[config.mk]
export PLATFORM = ihp-sg13g2
export DESIGN_NAME = avg_window_flat
export DESIGN_NICKNAME = d
export VERILOG_FILES = /design/src/rtl/avg_pkg.sv /design/src/rtl/avg_window_if.sv /design/src/rtl/avg_delay_line.sv /design/src/rtl/avg_window.sv /design/src/flat_wrapper.sv
export SDC_FILE = /design/constraint.sdc
export NUM_CORES = 1
export LEC_CHECK = 0
export BUFFER_PORTS_ARGS = -buffer_cell sg13g2_buf_2
export CAP_MARGIN = 40
export CORE_ASPECT_RATIO = 0.7
export CORE_MARGIN = 17
export CORE_UTILIZATION = 30
export DETAILED_ROUTE_END_ITERATION = 8
export SLEW_MARGIN = 20
export SYNTH_ARGS = -nofsm -noshare
export SYNTH_HDL_FRONTEND = slang
export SYNTH_HIERARCHICAL = 1
export SYNTH_SLANG_ARGS = --single-unit
[constraint.sdc]
create_clock -name clk -period 2.27 [get_ports clk]
set_clock_uncertainty 0.15 [all_clocks]
set_input_delay 0.454 -clock clk [delete_from_list [all_inputs] [get_ports clk]]
set_output_delay 0.454 -clock clk [all_outputs]
set_load 0.1 [all_outputs]
[src/rtl/avg_pkg.sv]
// Shared mode encoding and width helpers for the windowed averager.
// Pure declarations: no latency, no backpressure.
package avg_pkg;

    typedef enum logic {
        MODE_BLOCK = 1'b0,
        MODE_SLIDE = 1'b1
    } mode_e;

    // Accumulator width: N samples of DW bits plus a guard bit for the SLIDE subtract.
    function automatic int sum_w(input int dw, input int log2_n);
        return dw + log2_n + 1;
    endfunction

    function automatic int round_bias(input int log2_n, input int rnd);
        return (rnd != 0 && log2_n > 0) ? (1 << (log2_n - 1)) : 0;
    endfunction

endpackage

[src/rtl/avg_window_if.sv]
// Sample-stream bundle between a source (master) and the averager (slave).
// No latency of its own; the stream has no backpressure, samples qualify on active.
interface avg_window_if #(
    parameter int DW = 8
);
    logic          active;
    logic [DW-1:0] data_in;
    logic          mode;
    logic          clear;
    logic          done;
    logic [DW-1:0] data_out;

    modport master (
        output active, data_in, mode, clear,
        input  done, data_out
    );

    modport slave (
        input  active, data_in, mode, clear,
        output done, data_out
    );
endinterface

[src/rtl/avg_delay_line.sv]
// N-deep circular sample store returning the oldest entry; clr zeroes it (a push alongside lands in slot 0).
// Oldest sample is combinational from the registers; push is always accepted, no backpressure.
module avg_delay_line #(
    parameter int DW     = 8,
    parameter int LOG2_N = 2
) (
    input  logic          clk,
    input  logic          rst_n,
    input  logic          clr,
    input  logic          push,
    input  logic [DW-1:0] push_dat,
    output logic [DW-1:0] oldest_dat
);
    localparam int N = 1 << LOG2_N;

    logic [DW-1:0]     mem_q [N];
    logic [DW-1:0]     mem_d [N];
    logic [LOG2_N-1:0] ptr_q;
    logic [LOG2_N-1:0] ptr_d;

    always_comb begin
        mem_d = mem_q;
        ptr_d = ptr_q;
        if (clr) begin
            for (int i = 0; i < N; i++) begin
                mem_d[i] = '0;
            end
            ptr_d = '0;
        end
        if (push) begin
            mem_d[ptr_d] = push_dat;
            ptr_d        = ptr_d + LOG2_N'(1);
        end
    end

    always_ff @(posedge clk or negedge rst_n) begin
        if (!rst_n) begin
            for (int i = 0; i < N; i++) begin
                mem_q[i] <= '0;
            end
            ptr_q <= '0;
        end else begin
            mem_q <= mem_d;
            ptr_q <= ptr_d;
        end
    end

    // The write slot is also the oldest entry once the buffer has wrapped.
    assign oldest_dat = mem_q[ptr_q];

endmodule

[src/rtl/avg_window.sv]
// Signed power-of-two window averager, BLOCK or SLIDE mode, result with a one-cycle done pulse.
// done/data_out registered one cycle after the qualifying sample; no backpressure, every active sample is taken.
module avg_window
    import avg_pkg::*;
#(
    parameter int DW     = 8,
    parameter int LOG2_N = 2,
    parameter int ROUND  = 0
) (
    input  logic        clk,
    input  logic        rst_n,
    avg_window_if.slave bus
);
    localparam int N  = 1 << LOG2_N;
    localparam int SW = sum_w(DW, LOG2_N);
    localparam int CW = LOG2_N + 1;
    localparam logic signed [SW-1:0] BIAS = SW'(round_bias(LOG2_N, ROUND));

    logic [CW-1:0]          count_q, count_d;
    logic signed [SW-1:0]   sum_q, sum_d;
    mode_e                  mode_q, mode_d;
    logic                   done_q, done_d;
    logic signed [DW-1:0]   dout_q, dout_d;

    mode_e                  mode_in;
    logic                   accept;
    logic                   start;
    logic [CW-1:0]          base_cnt;
    logic [CW-1:0]          new_cnt;
    logic signed [SW-1:0]   base_sum;
    logic signed [SW-1:0]   sample_ext;
    logic signed [SW-1:0]   oldest_ext;
    logic signed [SW-1:0]   new_sum;
    logic signed [SW-1:0]   biased;
    logic [DW-1:0]          oldest_dat;

    assign mode_in = mode_e'(bus.mode);
    assign accept  = bus.active & ~bus.clear;
    // An empty window or a mode change opens a fresh window with this sample as sample 1.
    assign start   = (count_q == '0) || (mode_in != mode_q);

    avg_delay_line #(
        .DW     (DW),
        .LOG2_N (LOG2_N)
    ) u_delay (
        .clk        (clk),
        .rst_n      (rst_n),
        .clr        (bus.clear | (accept & start)),
        .push       (accept & (mode_in == MODE_SLIDE)),
        .push_dat   (bus.data_in),
        .oldest_dat (oldest_dat)
    );

    always_comb begin
        base_cnt   = start ? '0 : count_q;
        base_sum   = start ? '0 : sum_q;
        new_cnt    = base_cnt + CW'(1);
        sample_ext = {{(SW-DW){bus.data_in[DW-1]}}, bus.data_in};
        oldest_ext = '0;
        if (!start && mode_in == MODE_SLIDE) begin
            oldest_ext = {{(SW-DW){oldest_dat[DW-1]}}, oldest_dat};
        end
        new_sum    = base_sum + sample_ext - oldest_ext;
        biased     = new_sum + BIAS;

        count_d = count_q;
        sum_d   = sum_q;
        mode_d  = mode_q;
        done_d  = 1'b0;
        dout_d  = dout_q;

        if (bus.clear) begin
            count_d = '0;
            sum_d   = '0;
        end else if (bus.active) begin
            mode_d = mode_in;
            sum_d  = new_sum;
            if (new_cnt == CW'(N)) begin
                done_d = 1'b1;
                dout_d = DW'(biased >>> LOG2_N);
            end
            if (mode_in == MODE_BLOCK) begin
                count_d = (new_cnt == CW'(N)) ? '0 : new_cnt;
                sum_d   = (new_cnt == CW'(N)) ? '0 : new_sum;
            end else begin
                // Saturate at N: a primed SLIDE window stays primed.
                count_d = (base_cnt == CW'(N)) ? base_cnt : new_cnt;
                if (base_cnt == CW'(N)) begin
                    done_d = 1'b1;
                    dout_d = DW'(biased >>> LOG2_N);
                end
            end
        end
    end

    always_ff @(posedge clk or negedge rst_n) begin
        if (!rst_n) begin
            count_q <= '0;
            sum_q   <= '0;
            mode_q  <= MODE_BLOCK;
            done_q  <= 1'b0;
            dout_q  <= '0;
        end else begin
            count_q <= count_d;
            sum_q   <= sum_d;
            mode_q  <= mode_d;
            done_q  <= done_d;
            dout_q  <= dout_d;
        end
    end

    assign bus.done     = done_q;
    assign bus.data_out = dout_q;

endmodule

[src/flat_wrapper.sv]
// flat-port wrapper written by rule: the top's interface ports become plain ports
module avg_window_flat import avg_pkg::*;
#(
    parameter int DW     = 8,
    parameter int LOG2_N = 2,
    parameter int ROUND  = 0
)
  (clk, rst_n, bus_active, bus_data_in, bus_mode, bus_clear, bus_done, bus_data_out);
  avg_window_if #(.DW(DW)) bus_i ();
  input  logic clk;
  input  logic rst_n;
  input wire logic [$bits(bus_i.active)-1:0] bus_active;
  input wire logic [$bits(bus_i.data_in)-1:0] bus_data_in;
  input wire logic [$bits(bus_i.mode)-1:0] bus_mode;
  input wire logic [$bits(bus_i.clear)-1:0] bus_clear;
  output wire logic [$bits(bus_i.done)-1:0] bus_done;
  output wire logic [$bits(bus_i.data_out)-1:0] bus_data_out;
  assign bus_i.active = bus_active;
  assign bus_i.data_in = bus_data_in;
  assign bus_i.mode = bus_mode;
  assign bus_i.clear = bus_clear;
  assign bus_done = bus_i.done;
  assign bus_data_out = bus_i.data_out;
  avg_window #(.DW(DW), .LOG2_N(LOG2_N), .ROUND(ROUND)) u_core (.clk(clk), .rst_n(rst_n), .bus(bus_i));
endmodule
==> impl_summary.md, run 1 <==
Routing
Summing over every cut layer, the via total after detailed routing is 3764. For this block, wires on Metal2 add up to 7230 µm. The sum of Metal4 wire segment lengths after detailed routing is 616 µm. The via count normalized by instance count is 6.28. The count of TritonRoute iterations in the first routing pass is 5. In the routed design, unresolved DRC markers number 0. The count of nets left with antenna violations once routing finished came out at 0. The initial detailed-routing violation count is 242. The top routing layer in use is Metal4.

The final routed wirelength across all metal layers is 15000 µm. Dividing the detail-routed wire length by the instance count gives 25.0 µm. The length of routed Metal3 wiring is 7110 µm.

Die
The die boundary width is 216 µm. The row count is 33. The total area inside the core boundary comes to 22600 µm².

The initial cell density of the core is 30.7%. The chip height is 161 µm. The area of the die is 34800 µm².

The count of pins on the block boundary is 22. The design received a total of 0 well taps at floorplan.

Power and ir drop
The maximum VDD drop is 7070 µV. The fraction of power consumed by sequential logic is 43.0%. The switching power as a share of total power is 21.7%.

The power dissipated by switching net loads is 741 µW. For this design the static power due to leakage is 0.932 µW. The share of power burned in combinational logic is 14.2%. In this run the power density over the cells is 404 nW/µm². The design internal power is 2680 µW.

The clock network accounts for 42.8% of the total power.

STA
For the pin with the worst max-slew slack, the measured transition is 450 ps. The max-slew violation count came to 0. The highest achievable clock rate is 442 MHz.

Setup repair after global routing could not meet its margin everywhere. Setup violations remaining at the end of the flow were counted as 0. The worst pin sits at a relative slew slack of 82.0%. The smallest clock period supported by the final layout is computed as 2260 ps. The final hold violation count is 0.

The share of the clock period used by the worst path after layout is 99.7%. The number of max-fanout violations in the final report is 1. The setup TNS is 0 ps.

The tightest hold path in the finished design has a slack of 132 ps.

Synthesis
The top flip-flop cell by instance count after synthesis is sg13g2_dfrbpq_1. By area the synthesized netlist is led by sg13g2_dfrbpq_1, sg13g2_nand2_1, sg13g2_o21ai_1, sg13g2_a21oi_1, sg13g2_mux4_1. Summing every instance area after synthesis gives 6940 µm². The commonest cells after synthesis are sg13g2_nand2_1, sg13g2_dfrbpq_1, sg13g2_o21ai_1. Summed over all instances, the cell type with the most area after synthesis is sg13g2_dfrbpq_1. The most common cell in the synthesized netlist is sg13g2_nand2_1. The top cell type by area accounts for 40.2% of the synthesized area. Counting flops and latches in the post-synthesis netlist gives 57.

The per-instance average area after synthesis is 14.9 µm². Synthesis instantiated 35 different standard cells from the library. The yosys synthesis warning count is 5. The synthesized netlist net count is 479. Of the synthesized area, sequential elements account for 40.2%.

The instance count of the mapped netlist is 466.

Global route
The largest net degree at the start of global routing is 17. Global routing finished with a remaining overflow of 0. The number of antenna violations at the first check in global routing is 0. Global routing consumed, over all layers together, 6.06% of the routing resources. The number of global-route vias before repair was 3826. The wire length of the first global-routing pass is 24100 µm.

Cells and area
In the final layout, the multi-input gates occupy 3710 µm². After the last flow step, the layout net total stands at 607. Cells with a size suffix above 1 make up 12.2% of the layout. For this run, the number of standard cells in the final layout without fillers is 599. The area added between synthesis and finish is 21.8%. The final antenna diode count is 0. The sequential cells in the finished layout cover a total of 2790 µm². The filler cell count in the final layout is 1443.

Job
Across the run, the number of max-cap violations was 0.

Clocking
The root buffer selected by CTS is sg13g2_buf_8. Clock latency on the worst-skew pair, taken at its later pin, is 300 ps. The number of levels the H-tree was split into is 4. Clock-pin slew was measured on the worst setup and hold paths at 30 ps. Clock tree synthesis inserted a total of 17 buffers. The clock net sink count is 57. The clock passes through at most 2 buffers. The CTS tree is done.

Hold path
The worst hold path begins at u_core/bus.data_out[1]$_DFFE_PN0P_. The number of stages on the worst hold path is 2. The worst hold path endpoint is u_core/bus.data_out[1]$_DFFE_PN0P_. The path category of the worst min-delay check is reg2reg.

Place
The total of buffers placed on input and output ports is 21. After detailed placement, the design holds a cell count of 568. The final RePlAce weighted congestion is 0.487.

Summed over all nets, the half-perimeter wirelength after detailed placement is 11900 µm.

Setup path
The worst register-to-register path has a setup slack of 8 ps. Tracing the worst setup path back leads to its startpoint at u_core/u_delay/ptr_q[0]$_DFF_PN0_. Of all nets on the critical path, the largest fanout is 5. The required time of the critical path is 2290 ps.

The depth of the worst register-to-register path is 13. In this run the critical register-to-register path is launched from u_core/u_delay/ptr_q[0]$_DFF_PN0_. The endpoint class of the critical path is a register.

The data arrival at the endpoint of the critical path is 2280 ps. The worst setup path is of the reg2reg kind. In this run the critical register-to-register path is captured at u_core/sum_q[9]$_DFFE_PN0P_. The startpoint class of the critical path is a register.

Run status
The final reports fail on max-fanout violations. The run finished, with violations left.
## registers in the layout, summed over array words and instances (netlist names)
signal	cells
u_core/u_delay/mem_q	32
u_core/sum_q	10
u_core/bus.data_out	8
u_core/count_q	3
u_core/u_delay/ptr_q	2
u_core/bus.done	1
u_core/mode_q	1
## how the worst max path moves through the flow
stage                                               endpoint
after floorplan           u_core/bus.data_out[4]$_DFFE_PN0P_
after global placement    u_core/bus.data_out[5]$_DFFE_PN0P_
after detailed placement         u_core/sum_q[7]$_DFFE_PN0P_
after CTS                        u_core/sum_q[9]$_DFFE_PN0P_
after global routing             u_core/sum_q[9]$_DFFE_PN0P_
final                            u_core/sum_q[9]$_DFFE_PN0P_
## cell families after synthesis
family	count (synthesis)	share of synthesized area (%)
simple gates	208	25.7
compound gates	118	16.9
flops	57	40.2
buf+inv	47	6.90
xor+xnor	27	5.65
mux	9	4.68
## metrics by stage
stage	worst slack [ps]	util (%)	total power (µW)	area [µm²]
global placement	-47.1	33.4	1940	7560
global route	-146	37.4	3550	8460
floorplan	49.7	-	1800	6940
finish	7.78	37.4	3420	8460
detailed placement	-119	33.4	1950	7560
CTS	14.6	37.0	3430	8380
## layer usage
layer	GRT usage, %	up-vias
Metal1	-	1924
Metal2	14.0	1727
Metal3	10.5	113
Metal4	0.0503	0
Metal5	0	-
## worst max-delay path, stage by stage, from the launching register on
cell,delay (ps)
sg13g2_dfrbpq_2,210
sg13g2_mux4_1,260
sg13g2_nand2_2,50
sg13g2_xor2_1,140
sg13g2_buf_1,110
sg13g2_and4_1,100
sg13g2_nor4_2,170
sg13g2_nand4_1,170
sg13g2_buf_1,100
sg13g2_a22oi_1,150
sg13g2_a21o_1,190
sg13g2_nor3_2,50
sg13g2_or4_1,200
sg13g2_o21ai_1,70
## final cells by class
type	instances	share of cell area (%)
clock buffers	17	8.86
flip-flops and latches	57	33.0
multi-input cells	362	43.9
inverters	22	1.42
clock inverters	7	0.451
repair buffers	134	12.4
## placed cells by master, fill, tap and decap left out, drive strengths merged, types with 7 or more instances in the layout
cell type    n
nor2b       12
nor3        12
and2        12
dfrbpq      57
a22oi        9
a21oi       49
nand2b      11
o21ai       46
nor2        38
xor2         7
nand2       68
xnor2       20
nand3       15
mux4         8
inv         29
buf        151
a21o         8
or2         19
## power by group through the flow
stage | logic, µW | clock network [µW] | registers (µW)
global route | 531 | 1540 | 1470
global placement | 460 | 0 | 1480
detailed placement | 472 | 0 | 1480
CTS | 477 | 1480 | 1470
finish | 486 | 1460 | 1470
floorplan | 251 | 0 | 1550
## repair_timing
item                                    CTS  global route
setup buffers                             1             6
gates cloned                              0             0
gates resized for setup                   4            12
endpoints found under the setup margin    6            12
pin swaps                                 7            24
hold buffers                              0             0
Power figures use the tool's default switching activity.
==> run 2, diff against run 1 <==
Settings changed: REMOVE_ABC_BUFFERS set to 1.
==> run 2 against run 1 <==
The run ends with max-fanout violations, negative setup slack unresolved. Cell count is 0.33% higher. Clock power hardly changed. Utilization is 0.12 points higher. Sequential power hardly changed. Count of clock-buffer cells in the layout stayed put.
==> impl_summary.md, run 2 (synthesis results as in run 1) <==
Run status
The checks that failed: max-fanout violations, negative setup slack. The run finished, with violations left.

STA
The worst hold margin is 129 ps. Setup repair after global routing could not meet its margin everywhere. The final hold violation count is 0. The highest achievable clock rate is 423 MHz. The time the final worst path needs with I/O delays and setup is 2370 ps. The number of max-fanout violations in the final report was 1.

In the finished design, the share of the clock period the worst path needs comes to 104%. The number of endpoints failing setup at the final stage is 8. The final worst slack is -95.7 ps. The max-slew violation count was 0. The slew at the pin closest to its max-slew limit is 365 ps. The worst slew margin relative to its limit is 85.4%.

Die
The initial cell density of the core is 30.7%. The count of inserted tapcells is 0. 22 I/O pins were placed. The die covers 34800 µm². The chip height is 161 µm. The die boundary width is 216 µm.

The area of the core region is 22600 µm². Row generation in the floorplan step produced 33 rows.

Cells and area
More flip-flops sit in one register than any other, and that register is u_core/u_delay/mem_q. The flip-flop count of the largest register, all copies and words added is 32. The share of cells above drive strength 1 is 11.8%. The library cells used most frequently in the layout, excluding fill and tap cells, are sg13g2_buf_1, sg13g2_nand2_1, sg13g2_dfrbpq_1, sg13g2_o21ai_1, sg13g2_a21oi_1. The layout has 1434 filler cells.

The area growth from synthesis to layout is 22.2%. The final antenna diode count is 0. In the final design database the tool counted 609 nets. The most common cell after layout, fill and taps aside is sg13g2_buf_1. Cells fill 37.5% of the core in the end. The finished cells cover 8480 µm².

Global route
The first global-routing pass estimated 24200 µm of wire. Global routing consumed, over all layers together, 6.10% of the routing resources. The number of global-route vias before repair is 3732. The largest net degree at the start of global routing is 17.

After global routing the overflow that remains totals 0. The number of antenna violations at the first check in global routing came to 0.

Routing
The final routed wirelength across all metal layers is 15500 µm. The post-route antenna net violation count is 0. The highest metal layer carrying signal wires in the routed design is Metal5. The DRC violation count after routing is 0. The count of TritonRoute iterations in the first routing pass is 4.

After detailed routing, the number of vias per cell comes to 6.20. The Metal2 wire length is 7440 µm. The sum of Metal4 wire segment lengths after detailed routing is 644 µm.

For this block, the via count after detailed routing is 3727. The average wire per standard cell is 25.7 µm. For this block, the initial DRC count from the detailed router was 205. Wire segments on Metal3 add up to 7340 µm in the final route.

Clocking
The clock latency reported for the late side of the worst-skew pair is 300 ps. TritonCTS built the clock tree. The clock-pin slew on the worst setup and hold paths is 30 ps. The number of buffers added by the clock tree synthesis step is 17.

The number of levels the H-tree was split into is 4. The clock net in this run drives a total of 57 sinks. The maximum buffer depth of the clock tree is 2.

The tree is rooted in a sg13g2_buf_8.

Hold path
The path class of the tightest hold or removal check is reg2reg.

Power and ir drop
The maximum VDD drop is 10700 µV. In this run the static leakage power is 0.932 µW. The power per cell area is 403 nW/µm².

Place
The pre-CTS setup slack is -216 ps. The half-perimeter wire length after placement is 11900 µm. Input and output buffers added on the ports amount to 21. In this run the cell area measured after placement is 7560 µm².

The final RePlAce weighted congestion is 0.462.

Setup path
The endpoint class of the critical path is a register. The data arrival at the endpoint of the critical path is 2380 ps. Of all nets on the critical path, the largest fanout is 7. The critical path in this run is classified as reg2reg. The startpoint class of the critical path is a register. For the worst setup path, the data required time is 2280 ps.

Job
The count of maximum capacitance violations is 0.
## run 2: cell count changes in the layout (fill, tap and decap cells not counted), sizes merged
| cell | before | now |
|---|---|---|
| buf | 151 | 153 |
## run 2: final timing paths
check / slack (ps) / start / cells past startpoint / to
min in group asynchronous: 270 / rst_n / 1 / u_core/u_delay/mem_q[18]$_DFF_PN0_
hold reg to reg: 130 / u_core/bus.data_out[1]$_DFFE_PN0P_ / 2 / u_core/bus.data_out[1]$_DFFE_PN0P_
setup reg to reg: -100 / u_core/u_delay/ptr_q[1]$_DFF_PN0_ / 14 / u_core/sum_q[9]$_DFFE_PN0P_
max in group asynchronous: 1170 / rst_n / 3 / u_core/u_delay/mem_q[5]$_DFF_PN0_
setup / recovery: -100 / u_core/u_delay/ptr_q[1]$_DFF_PN0_ / 14 / u_core/sum_q[9]$_DFFE_PN0P_
hold / removal: 130 / u_core/bus.data_out[1]$_DFFE_PN0P_ / 2 / u_core/bus.data_out[1]$_DFFE_PN0P_
## run 2: through the flow
step,cells,total power [µW],setup TNS (ps)
2_1_floorplan,441,1780,-151
3_3_place_gp,567,1940,-175
3_5_place_dp,567,1950,-1280
4_1_cts,594,3430,0
5_1_grt,601,3540,-1690
6_report,601,3420,-412
## run 2: where the power goes
part           total [µW]  internal (µW)  switching, µW
Clock                1460           1060            394
Sequential           1470           1440           33.1
Combinational         494            182            312
## run 2: final cells by class
| type | count | area [µm²] | area share [%] |
|---|---|---|---|
| Multi-Input combinational cell | 362 | 3700 | 43.6 |
| Inverter | 22 | 120 | 1.41 |
| Clock buffer | 17 | 749 | 8.83 |
| Clock inverter | 7 | 38.1 | 0.449 |
| Timing Repair Buffer | 136 | 1080 | 12.7 |
| Sequential cell | 57 | 2790 | 32.9 |
## run 2: per-layer routing
layer	up-vias	GRT usage [%]
Metal5	-	0
Metal4	5	0.0881
Metal3	111	10.9
Metal2	1690	13.7
Metal1	1921	-
## run 2: worst max-delay path: stages (launching register included)
cell and delay (ps):
sg13g2_dfrbpq_1 300, sg13g2_mux4_1 210, sg13g2_nand2_2 60, sg13g2_xor2_1 190
sg13g2_buf_1 120, sg13g2_o21ai_1 60, sg13g2_a221oi_1 230, sg13g2_buf_1 140
sg13g2_nor2_1 70, sg13g2_a22oi_1 100, sg13g2_buf_2 120, sg13g2_a21o_1 140
sg13g2_nor3_2 60, sg13g2_or4_1 200, sg13g2_o21ai_1 80
## run 2: what timing repair did
action | 4_1_cts | 5_1_grt
resized for setup | 4 | 9
setup endpoints to repair | 10 | 12
setup buffers | 3 | 7
hold buffers | 0 | 0
pin swaps | 6 | 21
